## src/rtl/pc_fetch_ctrl.sv

```systemverilog
// Fetch-stage sequencer: owns the PC, issues single-outstanding imem requests and buffers one instruction.
// Optional macro PC_MISALIGN_TRAP_EN redirects misaligned branch targets to TRAP_VECTOR.
module pc_fetch_ctrl #(
    parameter logic [31:0] RESET_VECTOR = 32'h0000_0000,
    parameter logic [31:0] TRAP_VECTOR  = 32'h0000_0010
) (
    input  logic        clk,
    input  logic        rst,
    output logic        imem_req,
    output logic [31:0] imem_addr,
    input  logic        imem_gnt,
    input  logic        imem_rvalid,
    input  logic [31:0] imem_rdata,
    output logic        inst_valid,
    output logic [31:0] inst,
    output logic [31:0] inst_pc,
    input  logic        inst_ready,
    input  logic        br_taken,
    input  logic [31:0] br_target,
    output logic [31:0] pc_plus_4,
    output logic [31:0] pc_target,
    output logic        PCSel,
    input  logic [31:0] pc_next,
    output logic        misalign_trap
);

    localparam logic [1:0] ST_BOOT = 2'd0;
    localparam logic [1:0] ST_REQ  = 2'd1;
    localparam logic [1:0] ST_WAIT = 2'd2;
    localparam logic [1:0] ST_HOLD = 2'd3;

    logic [1:0]  state_q, state_d;
    logic [31:0] pc_q, pc_d;
    logic [31:0] inst_q, inst_d;
    logic [31:0] inst_pc_q, inst_pc_d;
    logic        kill_q, kill_d;
    logic        misaligned_s;

`ifdef PC_MISALIGN_TRAP_EN
    assign misaligned_s = (br_target[1:0] != 2'b00);
`else
    assign misaligned_s = 1'b0;
`endif

    assign pc_target  = misaligned_s ? TRAP_VECTOR : br_target;
    assign PCSel      = br_taken;
    assign pc_plus_4  = pc_q + 32'd4;
    assign imem_req   = (state_q == ST_REQ);
    assign imem_addr  = pc_q;
    // A redirect in HOLD flushes the buffer, so decode must not see it as valid that cycle.
    assign inst_valid = (state_q == ST_HOLD) & ~br_taken;
    assign inst       = inst_q;
    assign inst_pc    = inst_pc_q;

    // Next-state, PC, kill and buffer logic.
    always_comb begin
        state_d   = state_q;
        kill_d    = kill_q;
        inst_d    = inst_q;
        inst_pc_d = inst_pc_q;
        if (br_taken) begin
            pc_d = pc_next;
        end else if ((state_q == ST_HOLD) && inst_ready) begin
            pc_d = pc_next;
        end else begin
            pc_d = pc_q;
        end
        case (state_q)
            ST_BOOT: begin
                state_d = ST_REQ;
            end
            ST_REQ: begin
                if (imem_gnt) begin
                    state_d = ST_WAIT;
                    // Granted with the old PC while redirecting: its response is stale.
                    kill_d  = br_taken;
                end else begin
                    state_d = ST_REQ;
                end
            end
            ST_WAIT: begin
                if (imem_rvalid) begin
                    kill_d = 1'b0;
                    if (kill_q || br_taken) begin
                        state_d = ST_REQ;
                    end else begin
                        inst_d    = imem_rdata;
                        inst_pc_d = pc_q;
                        state_d   = ST_HOLD;
                    end
                end else if (br_taken) begin
                    kill_d = 1'b1;
                end else begin
                    kill_d = kill_q;
                end
            end
            ST_HOLD: begin
                if (br_taken || inst_ready) begin
                    state_d = ST_REQ;
                end else begin
                    state_d = ST_HOLD;
                end
            end
            default: begin
                state_d = ST_BOOT;
            end
        endcase
    end

    // State registers with synchronous reset.
    always_ff @(posedge clk) begin
        if (rst) begin
            state_q   <= ST_BOOT;
            pc_q      <= RESET_VECTOR;
            kill_q    <= 1'b0;
            inst_q    <= 32'h0000_0000;
            inst_pc_q <= 32'h0000_0000;
        end else begin
            state_q   <= state_d;
            pc_q      <= pc_d;
            kill_q    <= kill_d;
            inst_q    <= inst_d;
            inst_pc_q <= inst_pc_d;
        end
    end

`ifdef PC_MISALIGN_TRAP_EN
    logic trap_q, trap_d;

    // One-cycle trap pulse following a misaligned redirect.
    always_comb begin
        trap_d = br_taken & misaligned_s;
    end

    // Trap pulse register.
    always_ff @(posedge clk) begin
        if (rst) begin
            trap_q <= 1'b0;
        end else begin
            trap_q <= trap_d;
        end
    end

    assign misalign_trap = trap_q;
`else
    assign misalign_trap = 1'b0;
`endif

endmodule

```

## config.mk

```make
export PLATFORM = ihp-sg13g2
export DESIGN_NAME = pc_fetch_ctrl
export DESIGN_NICKNAME = d
export VERILOG_FILES = /design/src/rtl/pc_fetch_ctrl.sv
export SDC_FILE = /design/constraint.sdc
export NUM_CORES = 1
export LEC_CHECK = 0
export BUFFER_PORTS_ARGS = -buffer_cell sg13g2_buf_2
export CAP_MARGIN = 15
export CORE_ASPECT_RATIO = 1.2
export CORE_MARGIN = 25
export CORE_UTILIZATION = 47
export CTS_CLUSTER_DIAMETER = 60
export DETAILED_ROUTE_END_ITERATION = 10
export GPL_ROUTABILITY_DRIVEN = 0
export PLACE_DENSITY = 0.86
export REMOVE_ABC_BUFFERS = 1
export SLEW_MARGIN = 20
export SYNTH_ARGS = -nofsm -noshare
export SYNTH_HDL_FRONTEND = slang
export SYNTH_SLANG_ARGS = --single-unit
```

## constraint.sdc

```tcl
create_clock -name clk -period 1.6 [get_ports clk]
set_input_delay 0 -clock clk [delete_from_list [all_inputs] [get_ports clk]]
set_output_delay 0 -clock clk [all_outputs]
set_load 0.05 [all_outputs]
```

==> results of run 1 <==
-- synthesized netlist by cell type (all sizes together) --
library cell | instances | area [µm²]
nor3 | 7 | 78.02
o21ai | 1 | 9.072
inv | 8 | 43.55
or4 | 1 | 14.52
nor2b | 2 | 18.14
and4 | 2 | 29.03
nor2 | 6 | 43.55
nand4 | 8 | 87.09
nand3 | 7 | 63.50
xnor2 | 16 | 232.2
or3 | 1 | 14.52
tiehi | 1 | 7.258
a21o | 1 | 12.70
or2 | 2 | 18.14
a221oi | 2 | 29.03
and3 | 1 | 12.70
nand2 | 203 | 1473
tielo | 1 | 7.258
xor2 | 13 | 188.7
buf | 88 | 929.0
nor4 | 10 | 185.1
dfrbpq | 99 | 4850
a21oi | 99 | 903.6
and2 | 3 | 27.22
-- report_power, final --
part	switching [µW]	internal [µW]
Clock	749	1520
Combinational	386	251
Sequential	50.2	3430
-- worst register-to-register path, stage delays in order, from the launching register on --
cell           delay, ns
dfrbpq_1            0.24
and2_1              0.16
a21o_1              0.17
buf_4               0.15
nand2_1             0.06
a21oi_1             0.07
dlygate4sd3_1       0.38
-- metal layers --
metal	GRT usage	vias to the layer above	routed length, µm
Metal5	0	-	58
Metal3	0.1526	200	11720
Metal1	-	2575	-
Metal4	0.001349	6	1190
Metal2	0.2588	2388	14770
-- how the worst max path moves through the flow --
stage	from	end	slack, ns	cells past startpoint
2_1_floorplan	state_q[1]	inst[0]	-0.38	4
3_3_place_gp	imem_addr[5]	pc_plus_4[17]	0.21	6
3_5_place_dp	imem_addr[5]	pc_plus_4[16]	0.17	6
4_1_cts	imem_addr[12]	pc_plus_4[27]	0.001	7
5_1_grt	imem_addr[5]	pc_plus_4[16]	-0.02	7
6_report	imem_addr[5]	pc_plus_4[16]	0.1	7
-- state kept, by name, indices dropped and copies added, names as in the netlist --
signal	cells
kill_q	1
inst	32
inst_pc	32
imem_addr	32
state_q	2
-- cell usage in the layout, fill, tap and decap left out, types with 4 or more instances in the layout --
master,instances
a21oi_1,98
buf_1,59
buf_16,16
buf_2,202
buf_4,6
buf_8,5
dfrbpq_1,87
dfrbpq_2,12
dlygate4sd3_1,69
inv_1,21
nand2_1,201
nand3_1,7
nand4_1,8
nor2_1,6
nor3_1,4
nor4_2,8
tiehi,99
xnor2_1,16
xor2_1,13
-- final cells by class --
cell class | instances | area (µm²) | share of cell area
Clock buffer | 17 | 749.3 | 0.05552
Clock inverter | 13 | 70.76 | 0.005243
Inverter | 8 | 43.55 | 0.003226
Multi-Input combinational cell | 385 | 3467 | 0.2569
Sequential cell | 99 | 4872 | 0.3609
Tie cell | 100 | 725.8 | 0.05377
Timing Repair Buffer | 340 | 3569 | 0.2644
-- what timing repair did --
action / CTS / global route
resized for setup: 11 / 19
pin swaps: 3 / 8
endpoints found under the setup margin: 14 / 15
hold buffers: 69 / 0
setup buffers: 5 / 4
hold endpoints to repair: 68 / 0
-- cells by family after synthesis --
group,Yosys count
other,2
DFF,99
AOI/OAI and AO/OA,103
and+or+nand+nor,253
xor gates and xnor gates,29
buffers and inverters,96
-- through the flow --
step / setup TNS [ns] / hold WS [ns] / total power (µW)
floorplan: -24.39 / 0 / 3774
global placement: 0 / 0.002470 / 4004
detailed placement: 0 / 0.002470 / 4012
CTS: 0 / 0.002470 / 6397
global route: -0.01937 / 0.002317 / 6552
finish: 0 / 0.0006846 / 6385
==> summary.md, run 1 <==
| Metric | Value |
|---|---|
| Slew headroom | `0.9083` |
| Setup violations, final | `0` |
| Post-synthesis sequential area ratio | `0.5228` |
| Worst Hold Class | `primary input to output pin` |
| Fin worst setup slack | `approximately 0.096 ns` |
| Die width | `between 150 and 200 µm` |
| Clk Latency, worst-skew pair | `0.29 ns` |
| Worst path max stage delay | `0.21 ns` |
| VDD IR max | `roughly 15000 µV` |
| Area of placed instances | `0.01135 mm²` |
| Final Hold Fails | `0` |
| Failing checks | `max-fanout violations` |
| Setup crit start kind | `flip-flop` |
| Remaining DRCs | `0` |
| Main combinational cell family by area after synthesis | `simple AND/OR/NAND/NOR gates` |
| WP buf/inv | `3` |
| Unrepaired setup endpoints after global routing | `true` |
| Vias in the first global route | `between 5k and 6k` |
| Post-Route WL | `between 20 and 30 mm` |
| RR Endpoint | `imem_addr[26]` |
| Vias | `between 5k and 6k` |
| DP Worst Slack | `between 0.15 and 0.2 ns` |
| Reg2Reg Launch Point | `state_q[0]` |
| Die H | `203.9 µm` |
| Cell mode on critical path | `buf_8` |
| Max-cap violation count | `0` |
| Nets | `1053` |
| Core Area | `between 0.015 and 0.02 mm²` |
| Share of layout cells above drive strength 1 | `0.2672` |
| WL/cell | `28.83 µm` |
| Worst slew pin tran | `between 0.2 and 0.25 ns` |
| Yosys Warn Count | `1` |
| CTS tree | `built` |
| Pin count of the biggest net entering global routing | `17` |
| Initial antenna violation count | `0` |
| Synthesized flop and latch total | `slightly below 100` |
| WS Path Type | `flip-flop to output pin` |
| Final core occ | `0.6992` |
| WHS Endpoint | `pc_target[15]` |
| P per Cell Area | `~470 mW/mm²` |
| Worst Reg-to-Reg Cells | `6` |
| Status | `finished, violations left` |
| N_diodes | `0` |
| # IOs | `approximately 270` |
| Drt first pass iters | `4` |
| Shortest period the worst path allows | `1.504 ns` |
| Hold path cells | `0` |
| Max Clock Freq | `approximately 670 MHz` |
| Placed Instances | `around 850` |
| ANT nets after route | `0` |
| Max-fanout violation count | `1` |
| Min-delay src | `br_target[15]` |
| Compound-gate portion of the synthesized area | `0.1029` |
| Fin crit share | `0.9397` |
| Clock tree buffer depth | `2` |
| # fillers | `878` |
| Remaining global-route overflow | `0` |
| Clock Root Buffer | `buf_8` |
| Port Buf Inserts | `200` |
| Starting Density | `0.4805` |
| Post-Layout Cell Count | `between 900 and 1k` |
| CP max stage cell | `nor4_2` |
| Crit end category | `output pin` |
| XOR/XNOR Fraction of Synth Area | `0.04537` |
| CTS Sinks | `a little under 100` |
| TritonCTS buffer count | `17` |
| Number of distinct library cells after synthesis | `30` |
| Netlist Area Pre-Place | `around 0.009 mm²` |
| Well Taps | `0` |
| Post-Syn Area per Cell | `between 15 and 20 µm²` |
| Simple-gate share of the synthesized area | `0.2226` |
| H-Tree Depth | `4` |
| Layout area overhead | `45.49%` |
| LEAKAGE | `0.4683 µW` |
| Crit-path cells | `nand4_1 > buf_2 > buf_8 > nor4_2 > nand3_1 > xnor2_1 > buf_8` |
| GRT Total Usage | `0.1005` |
| Syn Inst Count | `approximately 580` |
| Multiplexer area fraction after synthesis | `0` |
| Avg Vias per Cell | `around 5.4` |
| Finished Cell Area | `around 0.013 mm²` |
| Critical Path RT | `approximately 1.6 ns` |
| Global-route wire length before repair | `40.02 mm` |
| Reg-to-reg setup timing slack | `0.26 ns` |
| Initial DRC count | `roughly 410` |
| Crit path max fanout | `4` |
| DP HPWL | `a little over 20 mm` |
| Final Max Tran Viols | `0` |
| Die area | `around 0.036 mm²` |
| FP Rows | `40` |
| Clk slew on worst S/H paths | `roughly 0.03 ns` |
| Critical Path AT | `1.50 ns` |
| Clk_skew | `between 0.003 and 0.004 ns` |
| Family with the most delay on the worst path | `simple AND/OR/NAND/NOR gates` |
Note: power is estimated with default switching activity, not from simulation.
==> run 2: changes to the inputs <==
--- a/config.mk
+++ b/config.mk
@@ -14,7 +14,6 @@
 export DETAILED_ROUTE_END_ITERATION = 10
 export GPL_ROUTABILITY_DRIVEN = 0
 export PLACE_DENSITY = 0.86
-export REMOVE_ABC_BUFFERS = 1
 export SLEW_MARGIN = 20
 export SYNTH_ARGS = -nofsm -noshare
 export SYNTH_HDL_FRONTEND = slang
==> summary.md, run 2 (synthesis results as in run 1) <==
| Metric | Value |
|---|---|
| Status | `finished, violations left (unchanged)` |
| Failing checks | `max-fanout violations (unchanged)` |
| Clk Latency, worst-skew pair | `0.30 ns (was 0.29 ns)` |
| Finished Cell Area | `0.01357 mm² (was 0.01350 mm²)` |
| Crit. path cell count | `6 (was 7)` |
| Final Max Tran Viols | `0 (unchanged)` |
| Metal3 wire len | `10.96 mm (was 11.72 mm)` |
| LEAKAGE | `0.4715 µW (was 0.4683 µW)` |
| Clock Root Buffer | `buf_8 (unchanged)` |
| Worst hold slack | `0.00004089 ns (was 0.0006846 ns)` |
| Remaining global-route overflow | `0 (unchanged)` |
| N_diodes | `0 (unchanged)` |
| Drt first pass iters | `4 (unchanged)` |
| Max-fanout violation count | `1 (unchanged)` |
| Sw Pwr | `1209 µW (was 1185 µW)` |
| Highest-count cells in the layout ignoring fill and taps | `201 x nand2_1, 201 x buf_2, 99 x tiehi, 98 x a21oi_1, 88 x dfrbpq_1 (was 202 x buf_2, 201 x nand2_1, 99 x tiehi, 98 x a21oi_1, 87 x dfrbpq_1)` |
| Shortest period the worst path allows | `1.515 ns (was 1.504 ns)` |
| Reg2Reg Launch Point | `state_q[1] (was state_q[0])` |
| Vias in the first global route | `5018 (was 5133)` |
| Pint | `5203 µW (was 5199 µW)` |
| Nets | `1063 (was 1053)` |
| Reg-to-reg setup timing slack | `0.25 ns (was 0.26 ns)` |
| Well Taps | `0 (unchanged)` |
| CTS tree | `built (unchanged)` |
| Worst Hold Class | `primary input to output pin (unchanged)` |
| Critical Path RT | `1.60 ns (about the same)` |
| Crit path capture | `pc_plus_4[21] (was pc_plus_4[16])` |
| GRT Total Usage | `0.09669 (was 0.1005)` |
| Core Area | `0.01931 mm² (unchanged)` |
| Worst slew pin tran | `0.2522 ns (was 0.2298 ns)` |
| Crit-path cells | `nand4_1 > or3_2 > buf_1 > nor4_2 > xor2_1 > buf_8 (was nand4_1 > buf_2 > buf_8 > nor4_2 > nand3_1 > xnor2_1 > buf_8)` |
| Critical Path AT | `1.51 ns (was 1.50 ns)` |
| Setup crit start kind | `flip-flop (unchanged)` |
| Die width | `178.3 µm (unchanged)` |
| VDD IR max | `5505 µV (was 15410 µV)` |
| Die area | `0.03635 mm² (unchanged)` |
| Sequential power share | `0.542 (was 0.545)` |
| Area of placed instances | `0.01134 mm² (was 0.01135 mm²)` |
| Clk_skew | `0.004203 ns (was 0.003247 ns)` |
| FP Rows | `40 (unchanged)` |
| Final core occ | `0.7027 (was 0.6992)` |
| Clk pwr share | `0.357 (was 0.355)` |
| Crit path max fanout | `6 (was 4)` |
| Global-route wire length before repair | `38.50 mm (was 40.02 mm)` |
| Net Sw Frac | `0.1885 (was 0.1856)` |
| TritonCTS buffer count | `17 (unchanged)` |
| DP HPWL | `19.29 mm (was 20.42 mm)` |
| Family with the most delay on the worst path | `simple AND/OR/NAND/NOR gates (unchanged)` |
| Initial antenna violation count | `0 (unchanged)` |
| Fin crit share | `0.9468 (was 0.9397)` |
| Logic pwr share | `0.100 (about the same)` |
| H-Tree Depth | `4 (unchanged)` |
| WL/cell | `28.15 µm (was 28.83 µm)` |
| Post-layout power | `6413 µW (was 6385 µW)` |
| Pin count of the biggest net entering global routing | `17 (unchanged)` |
| Metal4 wire len | `1.210 mm (was 1.190 mm)` |
| Layout area overhead | `46.24% (was 45.49%)` |
| Clk slew on worst S/H paths | `0.03 ns (about the same)` |
| Crit end category | `output pin (unchanged)` |
| Post-Route WL | `27.36 mm (was 27.74 mm)` |
| Final Hold Fails | `0 (unchanged)` |
| Starting Density | `0.4805 (unchanged)` |
| Worst path max stage delay | `0.24 ns (was 0.21 ns)` |
| CTS Sinks | `99 (unchanged)` |
| Setup violations, final | `0 (unchanged)` |
| Initial DRC count | `374 (was 413)` |
| Max-cap violation count | `0 (unchanged)` |
| RR Endpoint | `inst_pc[26] (was imem_addr[26])` |
| Worst Setup SP | `imem_addr[10] (was imem_addr[5])` |
| Avg Vias per Cell | `5.289 (was 5.373)` |
| Remaining DRCs | `0 (unchanged)` |
| Slew headroom | `0.8994 (was 0.9083)` |
| Metal2 wire length | `15.19 mm (was 14.77 mm)` |
| Unrepaired setup endpoints after global routing | `true (unchanged)` |
| WS Path Type | `flip-flop to output pin (unchanged)` |
| Vias | `5141 (was 5169)` |
| ANT nets after route | `0 (unchanged)` |
| Share of layout cells above drive strength 1 | `0.2644 (was 0.2672)` |
| Post-route setup TNS | `0 ns (unchanged)` |
| # IOs | `266 (unchanged)` |
| Port Buf Inserts | `200 (unchanged)` |
| Clock tree buffer depth | `2 (unchanged)` |
| P per Cell Area | `472.7 mW/mm² (was 473.0 mW/mm²)` |
| Max Clock Freq | `660.1 MHz (was 665.1 MHz)` |
| Die H | `203.9 µm (unchanged)` |
| CP max stage cell | `or3_2 (was nor4_2)` |
| WP buf/inv | `2 (was 3)` |
| Worst Reg-to-Reg Cells | `6 (unchanged)` |
run 2: cell count changes in the layout (fill, tap and decap cells not counted):
| cell | change |
|---|---|
| dlygate4sd3_1 | -1 |
| buf_1 | +11 |
| nor4_1 | -1 |
| buf_2 | -1 |
| dfrbpq_2 | -1 |
| nor4_2 | +1 |
| buf_4 | +2 |
| dfrbpq_1 | +1 |
| buf_8 | -1 |
run 2: cell type report:
cell class / count / area (µm²)
flip-flops and latches: 99 / 4870
fillers: 858 / 5739
inverters: 8 / 43.55
clock buffers: 17 / 749.3
tie cells: 100 / 725.8
repair buffers: 350 / 3629
clock inverters: 13 / 70.76
multi-input cells: 385 / 3478
run 2: worst min-delay path by stage:
stage | startpoint | slack [ns] | endpoint | cells past startpoint
6_report | br_target[20] | 0.00004 | pc_target[20] | 0
5_1_grt | br_target[31] | 0.0003 | pc_target[31] | 0
4_1_cts | br_target[11] | 0.0002 | pc_target[11] | 0
3_5_place_dp | br_target[11] | 0.0002 | pc_target[11] | 0
3_3_place_gp | br_target[11] | 0.0002 | pc_target[11] | 0
2_1_floorplan | imem_rdata[0] | 0.11 | inst[0] | 2
run 2: per-stage QoR:
stage / instances / setup WS, ns
finish: 972 / 0.08517
global route: 972 / -0.04993
CTS: 955 / 0.008136
detailed placement: 853 / 0.1346
global placement: 851 / 0.2094
floorplan: 680 / 0.1533
run 2: what timing repair did:
item	4_1_cts	5_1_grt
gates cloned	0	0
endpoints found under the hold margin	66	0
setup buffers	4	17
resized for setup	6	24
endpoints found under the setup margin	14	17
hold buffers	68	0
pin swaps	2	8
run 2: metal layers:
layer,up-vias,part of all wire,global-route usage
Metal5,-,0,0
Metal2,2340,0.56,0.2566
Metal4,0,0.044,0.004907
Metal1,2601,-,-
Metal3,200,0.40,0.1381
run 2: power groups by stage:
stage          Combinational [µW]  Sequential (µW)  Clock [µW]
2_1_floorplan                 348             3570           0
3_3_place_gp                  494             3500           0
3_5_place_dp                  501             3510           0
4_1_cts                       610             3480        2310
5_1_grt                       686             3480        2410
6_report                      643             3480        2290
==> run 3: changes to the inputs <==
--- a/config.mk
+++ b/config.mk
@@ -5,15 +5,17 @@
 export SDC_FILE = /design/constraint.sdc
 export NUM_CORES = 1
 export LEC_CHECK = 0
+export ABC_AREA = 1
 export BUFFER_PORTS_ARGS = -buffer_cell sg13g2_buf_2
 export CAP_MARGIN = 15
 export CORE_ASPECT_RATIO = 1.2
 export CORE_MARGIN = 25
 export CORE_UTILIZATION = 47
 export CTS_CLUSTER_DIAMETER = 60
+export CTS_CLUSTER_SIZE = 8
 export DETAILED_ROUTE_END_ITERATION = 10
 export GPL_ROUTABILITY_DRIVEN = 0
-export PLACE_DENSITY = 0.86
+export PLACE_DENSITY = 0.87
 export SLEW_MARGIN = 20
 export SYNTH_ARGS = -nofsm -noshare
 export SYNTH_HDL_FRONTEND = slang
==> summary.md, run 3 <==
| Metric | Value |
|---|---|
| Status | `finished, violations left (unchanged)` |
| Failing checks | `max-fanout violations, negative setup slack (was max-fanout violations)` |
| Starting Density | `0.4783 (was 0.4805)` |
| # IOs | `266 (unchanged)` |
| Max-fanout violation count | `1 (unchanged)` |
| Post-synthesis sequential area ratio | `0.5576 (was 0.5228)` |
| Die width | `174.2 µm (was 178.3 µm)` |
| Worst slew pin tran | `0.2106 ns (was 0.2522 ns)` |
| Die area | `0.03467 mm² (was 0.03635 mm²)` |
| Shortest period the worst path allows | `2.537 ns (was 1.515 ns)` |
| Avg Vias per Cell | `5.414 (was 5.289)` |
| Pin count of the biggest net entering global routing | `17 (unchanged)` |
| Critical Path RT | `1.60 ns (about the same)` |
| Crit end category | `output pin (unchanged)` |
| DP HPWL | `18.05 mm (was 19.29 mm)` |
| ANT nets after route | `0 (unchanged)` |
| Count leader, synth | `inv_1 (was nand2_1)` |
| Initial antenna violation count | `0 (unchanged)` |
| Nets | `1124 (was 1063)` |
| Setup crit start kind | `flip-flop (unchanged)` |
| Synth top cells by count | `122 x inv_1, 103 x a21oi_1, 99 x dfrbpq_1, 98 x o21ai_1, 72 x buf_1 (was 203 x nand2_1, 99 x dfrbpq_1, 98 x a21oi_1, 52 x buf_1, 18 x buf_2)` |
| Vias | `5604 (was 5141)` |
| Clock tree buffer depth | `2 (unchanged)` |
| WS Path Type | `flip-flop to output pin (unchanged)` |
| VDD IR max | `11270 µV (was 5505 µV)` |
| Finished Cell Area | `0.01417 mm² (was 0.01357 mm²)` |
| Layout area overhead | `62.91% (was 46.24%)` |
| CTS Sinks | `99 (unchanged)` |
| Highest-count cells in the layout ignoring fill and taps | `196 x buf_2, 134 x inv_1, 109 x buf_1, 101 x a21oi_1, 99 x tiehi (was 201 x nand2_1, 201 x buf_2, 99 x tiehi, 98 x a21oi_1, 88 x dfrbpq_1)` |
| Clock Root Buffer | `buf_8 (unchanged)` |
| Final Max Tran Viols | `0 (unchanged)` |
| N_diodes | `0 (unchanged)` |
| Most common cell after layout, fill and taps aside | `buf_2` |
| Synth Flop Type | `dfrbpq_1 (unchanged)` |
| Port Buf Inserts | `200 (unchanged)` |
| GRT Total Usage | `0.1078 (was 0.09669)` |
| Dominant cell type by area after synthesis | `dfrbpq_1 (unchanged)` |
| P per Cell Area | `474.3 mW/mm² (was 472.7 mW/mm²)` |
| Post-Route WL | `28.35 mm (was 27.36 mm)` |
| Netlist Area Pre-Place | `0.008698 mm² (was 0.009277 mm²)` |
| Remaining global-route overflow | `0 (unchanged)` |
| Yosys Warn Count | `1 (unchanged)` |
| Syn Inst Count | `573 (was 582)` |
| TritonCTS buffer count | `17 (unchanged)` |
| Setup violations, final | `19 (was 0)` |
| Largest cells by area after synthesis | `dfrbpq_1 56%, a21oi_1 11%, o21ai_1 10% (was dfrbpq_1 52%, nand2_1 16%, a21oi_1 9.6%)` |
| Well Taps | `0 (unchanged)` |
| Clk slew on worst S/H paths | `0.03 ns (about the same)` |
| Final Hold Fails | `0 (unchanged)` |
| Remaining DRCs | `0 (unchanged)` |
| Initial DRC count | `419 (was 374)` |
| Slew headroom | `0.9160 (was 0.8994)` |
| Share of layout cells above drive strength 1 | `0.2647 (was 0.2644)` |
| Crit path max fanout | `4 (was 6)` |
| H-Tree Depth | `4 (unchanged)` |
| Post-Syn Area per Cell | `15.18 µm² (was 15.94 µm²)` |
| Post-synth top area share | `0.5576 (was 0.5228)` |
| Max-cap violation count | `0 (unchanged)` |
| Fin crit share | `1.586 (was 0.9468)` |
| Number of distinct library cells after synthesis | `20 (was 30)` |
| Critical Path AT | `2.54 ns (was 1.51 ns)` |
| Max Clock Freq | `394.2 MHz (was 660.1 MHz)` |
| Global-route wire length before repair | `41.63 mm (was 38.50 mm)` |
| Fin worst setup slack | `-0.9369 ns (was 0.08517 ns)` |
| Clk Latency, worst-skew pair | `0.30 ns (about the same)` |
| Die H | `199.0 µm (was 203.9 µm)` |
| FP Rows | `39 (was 40)` |
| CTS tree | `built (unchanged)` |
| Synthesized flop and latch total | `99 (unchanged)` |
| LEAKAGE | `0.4000 µW (was 0.4715 µW)` |
| Worst Hold Class | `primary input to output pin (unchanged)` |
| Drt first pass iters | `5 (was 4)` |
| Unrepaired setup endpoints after global routing | `true (unchanged)` |
| WL/cell | `27.39 µm (was 28.15 µm)` |
| Vias in the first global route | `5338 (was 5018)` |
| Core Area | `0.01819 mm² (was 0.01931 mm²)` |
| Clk_skew | `0.006505 ns (was 0.004203 ns)` |
| Area of placed instances | `0.01141 mm² (was 0.01134 mm²)` |
| DP Worst Slack | `-0.4576 ns (was 0.1346 ns)` |
run 3: cell types whose count changed in the layout (fill, tap and decap cells not counted), moves of 9 or more:
cell,delta
nand2_1,-196
inv_1,+113
o21ai_1,+97
buf_1,+39
buf_8,+20
nor4_2,-9
run 3: critical path, cell delays in order (launching register included):
cell,delay [ns]
dfrbpq_2,0.20
nand3_1,0.13
nor3_2,0.13
nand4_1,0.18
nor3_2,0.13
nand4_1,0.11
buf_2,0.11
nor3_2,0.09
nand4_1,0.16
nor3_2,0.14
nand4_1,0.19
nor3_2,0.21
buf_2,0.14
xor2_1,0.17
buf_8,0.14
run 3: logic make-up (layout without fill, tap and decap cells):
family          count (synthesis)  count (layout)  synth area share
xor+xnor                       17              17           0.02837
compound gates                202             202            0.2113
simple gates                   58              58           0.06195
flops                          99              99            0.5576
other cells                     2             100          0.001669
buf+inv                       195             559            0.1391
run 3: metal layers:
metal / vias to the layer above / GRT usage / part of all wire / wire length (µm)
Metal2: 2584 / 0.3161 / 0.57 / 16250
Metal3: 314 / 0.1292 / 0.35 / 9835
Metal4: 7 / 0.01022 / 0.078 / 2223
Metal1: 2699 / - / - / -
Metal5: - / 0 / 0.0014 / 39
run 3: worst paths after layout:
kind                                    start            end  slack (ns)  depth (start not counted)
worst min register to register    inst_pc[23]    inst_pc[23]        0.29                          2
worst min-delay path            br_target[24]  pc_target[24]     0.00004                          0
worst max-delay path             imem_addr[2]  pc_plus_4[28]       -0.94                         14
worst max register to register     state_q[1]     state_q[1]        0.16                          6
run 3: timing repair:
| item | CTS | global route |
|---|---|---|
| gates resized for setup | 44 | 36 |
| endpoints found under the hold margin | 67 | 0 |
| setup endpoints to repair | 16 | 24 |
| hold buffers | 71 | 0 |
| pin swaps | 3 | 14 |
| setup buffers | 83 | 12 |
run 3: power breakdown:
part	internal [µW]	switching [µW]	total [µW]
clock	1530	760	2290
combinational	349	550	899
sequential	3460	62.8	3530
run 3: per-stage QoR:
step / power (µW) / hold slack, ns / utilization / setup TNS [ns] / instances
global route: 6891 / 0.0003188 / 0.7792 / -13.98 / 1035
finish: 6721 / 0.00003837 / 0.7792 / -10.65 / 1035
floorplan: 4071 / 0.05272 / - / -6.139 / 671
global placement: 4231 / 0.0001993 / 0.6273 / -2.836 / 890
detailed placement: 4245 / 0.0001993 / 0.6273 / -3.317 / 890
CTS: 6675 / 0.0001993 / 0.7828 / -10.54 / 1071
run 3: cell type report:
type | count | area [µm²]
Multi-Input combinational cell | 277 | 2714
Tie cell | 100 | 725.8
Clock inverter | 13 | 70.76
Inverter | 122 | 665.9
Clock buffer | 19 | 763.9
Fill cell | 655 | 4015
Sequential cell | 99 | 4857
Timing Repair Buffer | 405 | 4373
